--- src/rtl/counter_cmd_sequencer_pkg.sv ---
// Shared types and defaults for the counter command sequencer.
package counter_seq_pkg;

  localparam int DEF_DATA_W = 8;
  localparam int DEF_DEPTH  = 4;

  typedef enum logic [1:0] {
    OP_LOAD = 2'b00,
    OP_UP   = 2'b01,
    OP_DOWN = 2'b10,
    OP_HOLD = 2'b11
  } cmd_op_e;

  typedef enum logic [1:0] {
    S_IDLE = 2'd0,
    S_LOAD = 2'd1,
    S_RUN  = 2'd2,
    S_HOLD = 2'd3
  } seq_state_e;

  typedef struct packed {
    cmd_op_e                 op;
    logic [DEF_DATA_W-1:0]   arg;
  } seq_cmd_t;

endpackage

--- src/rtl/counter_cmd_sequencer_if.sv ---
// Command handshake bundle between a command source and the sequencer.
interface counter_cmd_sequencer_if
  import counter_seq_pkg::*;
#(
  parameter int DATA_W = DEF_DATA_W
);
  logic              cmd_valid;
  logic              cmd_ready;
  logic [1:0]        cmd_op;
  logic [DATA_W-1:0] cmd_arg;

  modport master (output cmd_valid, output cmd_op, output cmd_arg, input cmd_ready);
  modport slave  (input cmd_valid, input cmd_op, input cmd_arg, output cmd_ready);
endinterface

--- src/rtl/counter_cmd_sequencer_fifo.sv ---
// Small synchronous command FIFO; head entry is visible combinationally on rdata.
module seq_cmd_fifo
  import counter_seq_pkg::*;
#(
  parameter int WIDTH = DEF_DATA_W + 2,
  parameter int DEPTH = DEF_DEPTH
) (
  input  logic                     clk,
  input  logic                     reset,
  input  logic                     push,
  input  logic                     pop,
  input  logic [WIDTH-1:0]         wdata,
  output logic [WIDTH-1:0]         rdata,
  output logic                     full,
  output logic                     empty,
  output logic [$clog2(DEPTH):0]   count
);
  localparam int AW = $clog2(DEPTH);

  logic [WIDTH-1:0] mem [DEPTH];
  logic [AW-1:0]    wr_ptr;
  logic [AW-1:0]    rd_ptr;
  logic             do_push;
  logic             do_pop;

  assign full    = (count == (AW+1)'(DEPTH));
  assign empty   = (count == '0);
  assign do_push = push && !full;
  assign do_pop  = pop && !empty;
  assign rdata   = mem[rd_ptr];

  // Storage carries no reset; emptiness is tracked solely by the pointers and count.
  always_ff @(posedge clk) begin
    if (do_push) mem[wr_ptr] <= wdata;
  end

  always_ff @(posedge clk or negedge reset) begin
    if (!reset) begin
      wr_ptr <= '0;
      rd_ptr <= '0;
      count  <= '0;
    end else begin
      if (do_push) wr_ptr <= wr_ptr + AW'(1);
      if (do_pop)  rd_ptr <= rd_ptr + AW'(1);
      case ({do_push, do_pop})
        2'b10:   count <= count + (AW+1)'(1);
        2'b01:   count <= count - (AW+1)'(1);
        default: count <= count;
      endcase
    end
  end
endmodule

--- src/rtl/counter_cmd_sequencer.sv ---
// Queues LOAD/UP/DOWN/HOLD commands and replays them onto an up/down counter's pins.
// Define CNT_SEQ_STATS_EN to add the 16-bit retired_cnt output.
module counter_cmd_sequencer
  import counter_seq_pkg::*;
#(
  parameter int DATA_W = DEF_DATA_W,
  parameter int DEPTH  = DEF_DEPTH
) (
  input  logic                    clk,
  input  logic                    reset,
  counter_cmd_sequencer_if.slave  cmd,
  output logic [DATA_W-1:0]       data_in,
  output logic                    load,
  output logic                    enable,
  output logic                    up_down,
  output logic                    busy,
  output logic                    cmd_done
`ifdef CNT_SEQ_STATS_EN
  ,
  output logic [15:0]             retired_cnt
`endif
);
  localparam int FIFO_W = DATA_W + 2;

  localparam logic [1:0] IDLE = S_IDLE;
  localparam logic [1:0] LOAD = S_LOAD;
  localparam logic [1:0] RUN  = S_RUN;
  localparam logic [1:0] HOLD = S_HOLD;

  logic [1:0]            state;
  logic [DATA_W-1:0]     rem;
  logic                  push;
  logic                  pop;
  logic                  full;
  logic                  empty;
  logic                  finishing;
  logic [FIFO_W-1:0]     head;
  logic [1:0]            head_op;
  logic [DATA_W-1:0]     head_arg;
  logic [$clog2(DEPTH):0] count;

  seq_cmd_fifo #(
    .WIDTH (FIFO_W),
    .DEPTH (DEPTH)
  ) u_fifo (
    .clk   (clk),
    .reset (reset),
    .push  (push),
    .pop   (pop),
    .wdata ({cmd.cmd_op, cmd.cmd_arg}),
    .rdata (head),
    .full  (full),
    .empty (empty),
    .count (count)
  );

  assign head_op       = head[FIFO_W-1 -: 2];
  assign head_arg      = head[DATA_W-1:0];
  assign cmd.cmd_ready = !full;
  assign push          = cmd.cmd_valid && !full;
  assign busy          = (state != IDLE) || (count != '0);

  // A command is in its last active cycle when it is a LOAD or its remaining count hit zero.
  assign finishing = (state == LOAD) || (((state == RUN) || (state == HOLD)) && (rem == '0));
  assign pop       = ((state == IDLE) || finishing) && !empty;

  always_ff @(posedge clk or negedge reset) begin
    if (!reset) begin
      state    <= IDLE;
      rem      <= '0;
      data_in  <= '0;
      load     <= 1'b0;
      enable   <= 1'b0;
      up_down  <= 1'b0;
      cmd_done <= 1'b0;
    end else begin
      cmd_done <= finishing;
      if (pop) begin
        case (head_op)
          OP_LOAD: begin
            state   <= LOAD;
            data_in <= head_arg;
            load    <= 1'b1;
            enable  <= 1'b0;
            rem     <= '0;
          end
          OP_UP, OP_DOWN: begin
            load <= 1'b0;
            if (head_arg == '0) begin
              // Zero-length run behaves as a one-cycle quiet slot.
              state  <= HOLD;
              enable <= 1'b0;
              rem    <= '0;
            end else begin
              state   <= RUN;
              enable  <= 1'b1;
              up_down <= (head_op == OP_UP);
              rem     <= head_arg - DATA_W'(1);
            end
          end
          default: begin
            state  <= HOLD;
            load   <= 1'b0;
            enable <= 1'b0;
            rem    <= (head_arg == '0) ? '0 : head_arg - DATA_W'(1);
          end
        endcase
      end else if (finishing) begin
        state  <= IDLE;
        load   <= 1'b0;
        enable <= 1'b0;
      end else if (state != IDLE) begin
        rem <= rem - DATA_W'(1);
      end
    end
  end

`ifdef CNT_SEQ_STATS_EN
  always_ff @(posedge clk or negedge reset) begin
    if (!reset) retired_cnt <= '0;
    else if (finishing) retired_cnt <= retired_cnt + 16'd1;
  end
`endif
endmodule

--- src/flat_wrapper.sv ---
// flat-port wrapper written by rule: the top's interface ports become plain ports
module counter_cmd_sequencer_flat import counter_seq_pkg::*;
#(
  parameter int DATA_W = DEF_DATA_W,
  parameter int DEPTH  = DEF_DEPTH
)
  (clk, reset, data_in, load, enable, up_down, busy, cmd_done, cmd_cmd_valid, cmd_cmd_op, cmd_cmd_arg, cmd_cmd_ready);
  counter_cmd_sequencer_if #(.DATA_W(DATA_W)) cmd_i ();
  input  logic clk;
  input  logic reset;
  output logic [DATA_W-1:0] data_in;
  output logic load;
  output logic enable;
  output logic up_down;
  output logic busy;
  output logic cmd_done;
  input wire logic [$bits(cmd_i.cmd_valid)-1:0] cmd_cmd_valid;
  input wire logic [$bits(cmd_i.cmd_op)-1:0] cmd_cmd_op;
  input wire logic [$bits(cmd_i.cmd_arg)-1:0] cmd_cmd_arg;
  output wire logic [$bits(cmd_i.cmd_ready)-1:0] cmd_cmd_ready;
  assign cmd_i.cmd_valid = cmd_cmd_valid;
  assign cmd_i.cmd_op = cmd_cmd_op;
  assign cmd_i.cmd_arg = cmd_cmd_arg;
  assign cmd_cmd_ready = cmd_i.cmd_ready;
  counter_cmd_sequencer #(.DATA_W(DATA_W), .DEPTH(DEPTH)) u_core (.clk(clk), .reset(reset), .cmd(cmd_i), .data_in(data_in), .load(load), .enable(enable), .up_down(up_down), .busy(busy), .cmd_done(cmd_done));
endmodule
--- config.mk ---
export PLATFORM = ihp-sg13g2
export DESIGN_NAME = counter_cmd_sequencer_flat
export DESIGN_NICKNAME = d
export VERILOG_FILES = /design/src/rtl/counter_cmd_sequencer_pkg.sv /design/src/rtl/counter_cmd_sequencer_if.sv /design/src/rtl/counter_cmd_sequencer_fifo.sv /design/src/rtl/counter_cmd_sequencer.sv /design/src/flat_wrapper.sv
export SDC_FILE = /design/constraint.sdc
export NUM_CORES = 1
export LEC_CHECK = 0
export BUFFER_PORTS_ARGS = -buffer_cell sg13g2_buf_2
export CAP_MARGIN = 15
export CORE_ASPECT_RATIO = 0.75
export CORE_MARGIN = 30
export CORE_UTILIZATION = 40
export CTS_BUF_LIST = sg13g2_buf_8
export CTS_CLUSTER_SIZE = 5
export DETAILED_ROUTE_END_ITERATION = 10
export PLACE_DENSITY = 0.66
export SLEW_MARGIN = 40
export SYNTH_ARGS = -nofsm -noshare
export SYNTH_HDL_FRONTEND = slang
export SYNTH_SLANG_ARGS = --single-unit
--- constraint.sdc ---
create_clock -name clk -period 2.8 [get_ports clk]
set_clock_uncertainty 0.05 [all_clocks]
set_input_delay 0.42 -clock clk [delete_from_list [all_inputs] [get_ports clk]]
set_output_delay 0.42 -clock clk [all_outputs]
set_load 0.01 [all_outputs]
==> Yosys cells after proc, flatten, opt, wreduce, memory -nomap -nowiden <==
Memory sizes are Yosys's and may differ from the RTL's.
Cells that the tools add are included.
W data, S select, Z words.
{ "op_classes": {"n_addsub": 6, "mul": 0, "div": 0, "n_lt_le_gt_ge": 0, "n_eq_ne": 9, "n_shift": 0, "n_mux": 18, "bitwise_logic": 1, "n_reduce_logical": 25} }
{ "ops": {"columns": ["operator", "count"], "rows": [
  ["$mux W8", 5],
  ["$logic_not A8 Y1", 2],
  ["$sub A8 B1 Y8 const B", 2],
  ["$mux W1", 9],
  ["$eq A2 B2 Y1 const B", 4],
  ["$reduce_bool A2 Y1", 4],
  ["$eq A2 B1 Y1 const B", 3],
  ["$pmux W3 S2", 1],
  ["$logic_and A1 B1 Y1", 5],
  ["$add A2 B1 Y2 const B", 2],
  ["$logic_not A2 Y1", 2],
  ["$logic_or A1 B1 Y1", 4],
  ["$mux W2", 2],
  ["$pmux W2 S2", 1],
  ["$reduce_and A2 Y1", 2],
  ["$add A3 B1 Y3 const B", 1],
  ["$eq A3 B3 Y1 const B", 1],
  ["$logic_not A3 Y1", 1],
  ["$reduce_and A3 Y1", 1],
  ["$reduce_bool A3 Y1", 1],
  ["$sub A3 B1 Y3 const B", 1],
  ["$logic_not A1 Y1", 2],
  ["$ne A2 B2 Y1 const B", 1],
  ["$reduce_or A2 Y1", 1],
  ["$not A1 Y1", 1]
]} }
{ "totals": {"reg_bits": 29, "latch_bits": 0, "ramBits": 40, "mem_bits_ro": 0, "inputBits": 13, "output_inout_bits": 14, "word_cells": 70, "n_memories": 1} }
{ "mem_list": {"columns": ["name", "words", "width", "rd", "rd_ports_with_merged_regs", "wr", "line", "source"], "rows": [
  ["u_core.u_fifo.mem", 4, 10, 1, 0, 1, "counter_cmd_sequencer_fifo.sv:20", "logic [WIDTH-1:0] mem [DEPTH];"]
]} }

==> Logic depth before layout (Yosys ltp) <==
{ "depth": {"ltp_word": 9, "depth_mapped": 9, "depth_no_buf": 6} }

==> By module <==
Synthesis repeated with hierarchy kept, for this count alone.
{ "unflattened": {"cells_unflattened": 289, "hier_area_um2": 6326.5} }
{ "by_module_without_submodules": {"columns": ["module", "instances", "cells_each", "area_each_um2", "seq_area_each_um2"], "rows": [
  ["seq_cmd_fifo", 1, 146, 4002.6, 2302.5],
  ["counter_cmd_sequencer", 1, 143, 2324.0, 1077.8]
]} }

==> Least setup slack after synthesis <==
Ideal clock, no wire load.
{ "synth_path": {"path_type": "reg2reg", "start": "register u_core.u_fifo.rd_ptr[0]", "end": "register u_core.rem[4]", "setup_time_ns": 0.128, "arrival_ns": 1.231, "required_ns": 2.622, "setup_slack_ns": 1.391, "path_stages_with_launch": 10, "path_buffers": 3, "synth_period_minus_slack_ns": 1.409, "path_cell_list": "dfrbpq_1 > buf_8 > buf_16 > mux4_1 > nor4_2 > nand2_1 > and2_1 > buf_8 > a221oi_1 > a21oi_1"} }
{ "synth_between": {"elab_chain_cells": 5, "elab_cells_between_ends": 7, "classes_between": "add/sub (1); mux (3); reduce/logical (2); memory (1)"} }
{ "synth_lines": {"columns": ["item", "line", "source"], "rows": [
  ["start: declaration", "counter_cmd_sequencer_fifo.sv:22", "logic [AW-1:0] rd_ptr;"],
  ["start signal: assignment", "counter_cmd_sequencer_fifo.sv:44", "if (do_pop) rd_ptr <= rd_ptr + AW'(1);"],
  ["$mem_v2 Z4 W10 (*)", null, null],
  ["$sub A8 B1 Y8 or $logic_not A8 Y1 (tied branches)", "counter_cmd_sequencer.sv:98, counter_cmd_sequencer.sv:105, counter_cmd_sequencer.sv:89", null],
  ["$mux W8", "counter_cmd_sequencer.sv:89, counter_cmd_sequencer.sv:105", null],
  ["$mux W8 (*)", null, null],
  ["$mux W8 (*)", "counter_cmd_sequencer.sv:78", "if (pop) begin"],
  ["end signal: assignment", "counter_cmd_sequencer.sv:98", "rem <= head_arg - DATA_W'(1);"],
  ["end signal: assignment", "counter_cmd_sequencer.sv:105", "rem <= (head_arg == '0) ? '0 : head_arg - DATA_W'(1);"],
  ["end signal: assignment", "counter_cmd_sequencer.sv:113", "rem <= rem - DATA_W'(1);"],
  ["end: declaration", "counter_cmd_sequencer.sv:31", "logic [DATA_W-1:0] rem;"]
]} }
Every way passes the cells marked *; elsewhere a longest branch is shown, timed or not.
A chain may end at the register's enable or synchronous reset.

==> Worst setup path after layout <==
{ "layout_path": {"start": "register u_core.u_fifo.rd_ptr[0]", "end": "register u_core.rem[6]"} }
The elaborated chain is that of the path after synthesis.

==> impl_metrics.csv <==
group,metric,value,unit
clock_network,cts_root_buf,"buf_8",
synthesis,synth_area_per_cell,23.6,sq um
cells_and_area,nets,349,
timing,setup_viol_count_final,0,
synthesis,synth_top_area_frac,0.574,
flow_run,drv_cap,0,
global_routing,grt_max_degree,17,
hold_path,min_path_type,"reg2reg",
drt,wl_metal3,4.75,mm
synthesis,yosys.area.top_type,"dfrbpq_1",
clock_network,cts_buffer_depth,2,
global_routing,grt_overflow,0,
placement,pre_cts_ws,1.01,ns
status,failed_checks,"max-fanout violations",
floorplanning,pin_count,27,
synthesis,synth_flop_cell,"dfrbpq_1",
global_routing,track_usage,0.0404,
cells_and_area,drive_above_1_share,0.145,
timing,rsz0062_at_grt,"no",
clock_network,cts_tree,"built",
clock_network,cts_max_level,4,
floorplanning,die_width,200,microns
drt,num_vias,2042,
synthesis,yosys_warnings,1,
timing,final-max-slew-violation-count,0,
drt,routed_via_density,5.92,
global_routing,grt_pass1_vias,2313,
placement,dpl.hpwl,7.18,mm
clock_network,hold_buffers,0,
worst_setup_path,start_kind,"flip-flop",
worst_setup_path,path_max_fanout,8,
worst_setup_path,cp.arrival,1.85,ns
status,status,"finished with violations",
synthesis,yosysUniqueCellTypes,31,
worst_setup_path,critical_path_class,"reg2reg",
synthesis,ys_seq_area_frac,0.574,
floorplanning,rows,27,
timing,tightest_slew,0.446,ns
floorplanning,initial_core_util,0.413,
placement,port_buffers,26,
drt,drtAntennaViolNets,0,
clock_network,cts.sinks,69,
synthesis,ys_ff_latch,69,
floorplanning,die-area,33000,sq um
timing,setup_tns,0,ns
synthesis,yosys-top-cells-area,"dfrbpq_1, mux2_1, mux4_1",
worst_setup_path,cp.required,2.83,ns
drt,avgRoutedWirePerCell,27.2,microns
clock_network,clk_latency,0.22,ns
power,ir_drop,7960,uV
timing,fmax,0.549,GHz
drt,wl_metal2,4.58,mm
drt,wirelength,9.40,mm
timing,slew_headroom,0.822,
power,p_per_area,617,nW/um^2
drt,dr.first_iter.drc_count,86,
cells_and_area,final_util,0.478,
floorplanning,nWellTaps,0,
clock_network,clk_pin_slew,0.03,ns
timing,fin_crit_sh,0.650,
cells_and_area,area_growth,15.7,%
synthesis,synth_cells,250,
timing,hold_viol,0,
floorplanning,die_h,165,microns
drt,wl_metal4,68,microns
timing,whs,0.247,ns
drt,drc,0,
cells_and_area,n_antenna_cell,0,
worst_setup_path,cp-end-kind,"flip-flop",
floorplanning,coreArea,14300,sq um
power,p_leak,0.507,uW
clock_network,cts_made_buffers,17,
synthesis,synth_common_cells,"dfrbpq_1, mux2_1, nor2_1, nand2_1, o21ai_1",
global_routing,grt_pass1_wl,14.7,mm
timing,drv_fanout,1,
drt,drt_pre_antenna_iters,4,
synthesis,synth_most_common_cell,"dfrbpq_1",
timing,fin_crit,1.82,ns
clock_network,cts_resized,0,
timing,fin_ws,0.979,ns
power,total_power,4200,uW
placement,gp_congestion,0.483,
global_routing,antenna_found_initial,0,
synthesis,synth_area,5890,sq um
clock_network,postCtsSetupRepairBufs,0,
-- cells in the final DEF, fill, tap and decap left out, drive strengths merged --
master / instances
dfrbpq: 69
buf: 56
mux2: 49
tiehi: 40
inv: 15
nor2: 14
nand2: 11
o21ai: 11
mux4: 10
xnor2: 9
nor2b: 9
a21oi: 9
nand3: 8
nor3: 6
and2: 5
nand3b: 4
xor2: 4
or2: 4
nand2b: 3
a22oi: 3
nor4: 3
a221oi: 2
nand4: 1
-- area by class of cell --
class                           instances  area [sq um]
Timing Repair Buffer                   39           332
Sequential cell                        69          3380
Inverter                                4          21.8
Clock buffer                           17           401
Multi-Input combinational cell        165          2320
Tie cell                               40           290
Fill cell                             802          7450
Clock inverter                         11          59.9
-- critical path, stage by stage (launching register included) --
cell and delay [ns]:
dfrbpq_1 0.29, buf_2 0.27, mux4_1 0.37, nor4_2 0.23, nor2b_1 0.18, nand2b_1 0.12, nand3_1 0.07, nand4_1 0.12
-- cell families (layout without fill, tap and decap cells) --
kind of cell,after synthesis,in the layout,synth area share
other cells,1,40,0.00123
buf+inv,15,71,0.0299
mux,59,59,0.216
simple gates,68,68,0.104
compound gates,25,25,0.0422
flops,69,69,0.574
xor+xnor,13,13,0.0320
-- power breakdown --
part           switching (uW)  total (uW)  internal, uW
combinational             549        1240           687
clock                     269         721           452
sequential                219        2240          2030
total                    1040        4200          3170
-- per-stage QoR --
| stage | cells | instance area [sq um] |
|---|---|---|
| 2_1_floorplan | 289 | 6170 |
| 3_3_place_gp | 317 | 6350 |
| 3_5_place_dp | 317 | 6350 |
| 4_1_cts | 345 | 6810 |
| 5_1_grt | 345 | 6810 |
| 6_report | 345 | 6810 |
-- sequential cells by signal, indices dropped and copies added (netlist names) --
| signal | cells |
|---|---|
| u_core.u_fifo.mem | 40 |
| u_core.data_in | 8 |
| u_core.rem | 8 |
| u_core.u_fifo.count | 3 |
| u_core.state | 2 |
| u_core.u_fifo.rd_ptr | 2 |
| u_core.u_fifo.wr_ptr | 2 |
| u_core.cmd_done | 1 |
| u_core.enable | 1 |
| u_core.load | 1 |
| u_core.up_down | 1 |
-- final timing paths --
| kind | slack, ns | cells after the start | startpoint | to |
|---|---|---|---|---|
| worst max-delay path | 0.98 | 7 | u_core.u_fifo.rd_ptr[0]$_DFFE_PN0P_ | u_core.rem[6]$_DFFE_PN0P_ |
| worst min-delay path | 0.25 | 2 | u_core.enable$_DFFE_PN0P_ | u_core.enable$_DFFE_PN0P_ |
| worst max register to register | 0.98 | 7 | u_core.u_fifo.rd_ptr[0]$_DFFE_PN0P_ | u_core.rem[6]$_DFFE_PN0P_ |
| worst min register to register | 0.25 | 2 | u_core.enable$_DFFE_PN0P_ | u_core.enable$_DFFE_PN0P_ |
| max in group asynchronous | 1.74 | 3 | reset | u_core.u_fifo.count[1]$_DFFE_PN0P_ |
| min in group asynchronous | 0.39 | 1 | reset | u_core.rem[3]$_DFFE_PN0P_ |
-- layer usage --
metal / up-vias / global-route usage / part of all wire
Metal1: 1102 / - / -
Metal2: 931 / 0.0874 / 0.49
Metal3: 9 / 0.0751 / 0.51
Metal4: 0 / 0 / 0.0072
Metal5: - / 0 / 0
Note: power is estimated with default switching activity, not from simulation.
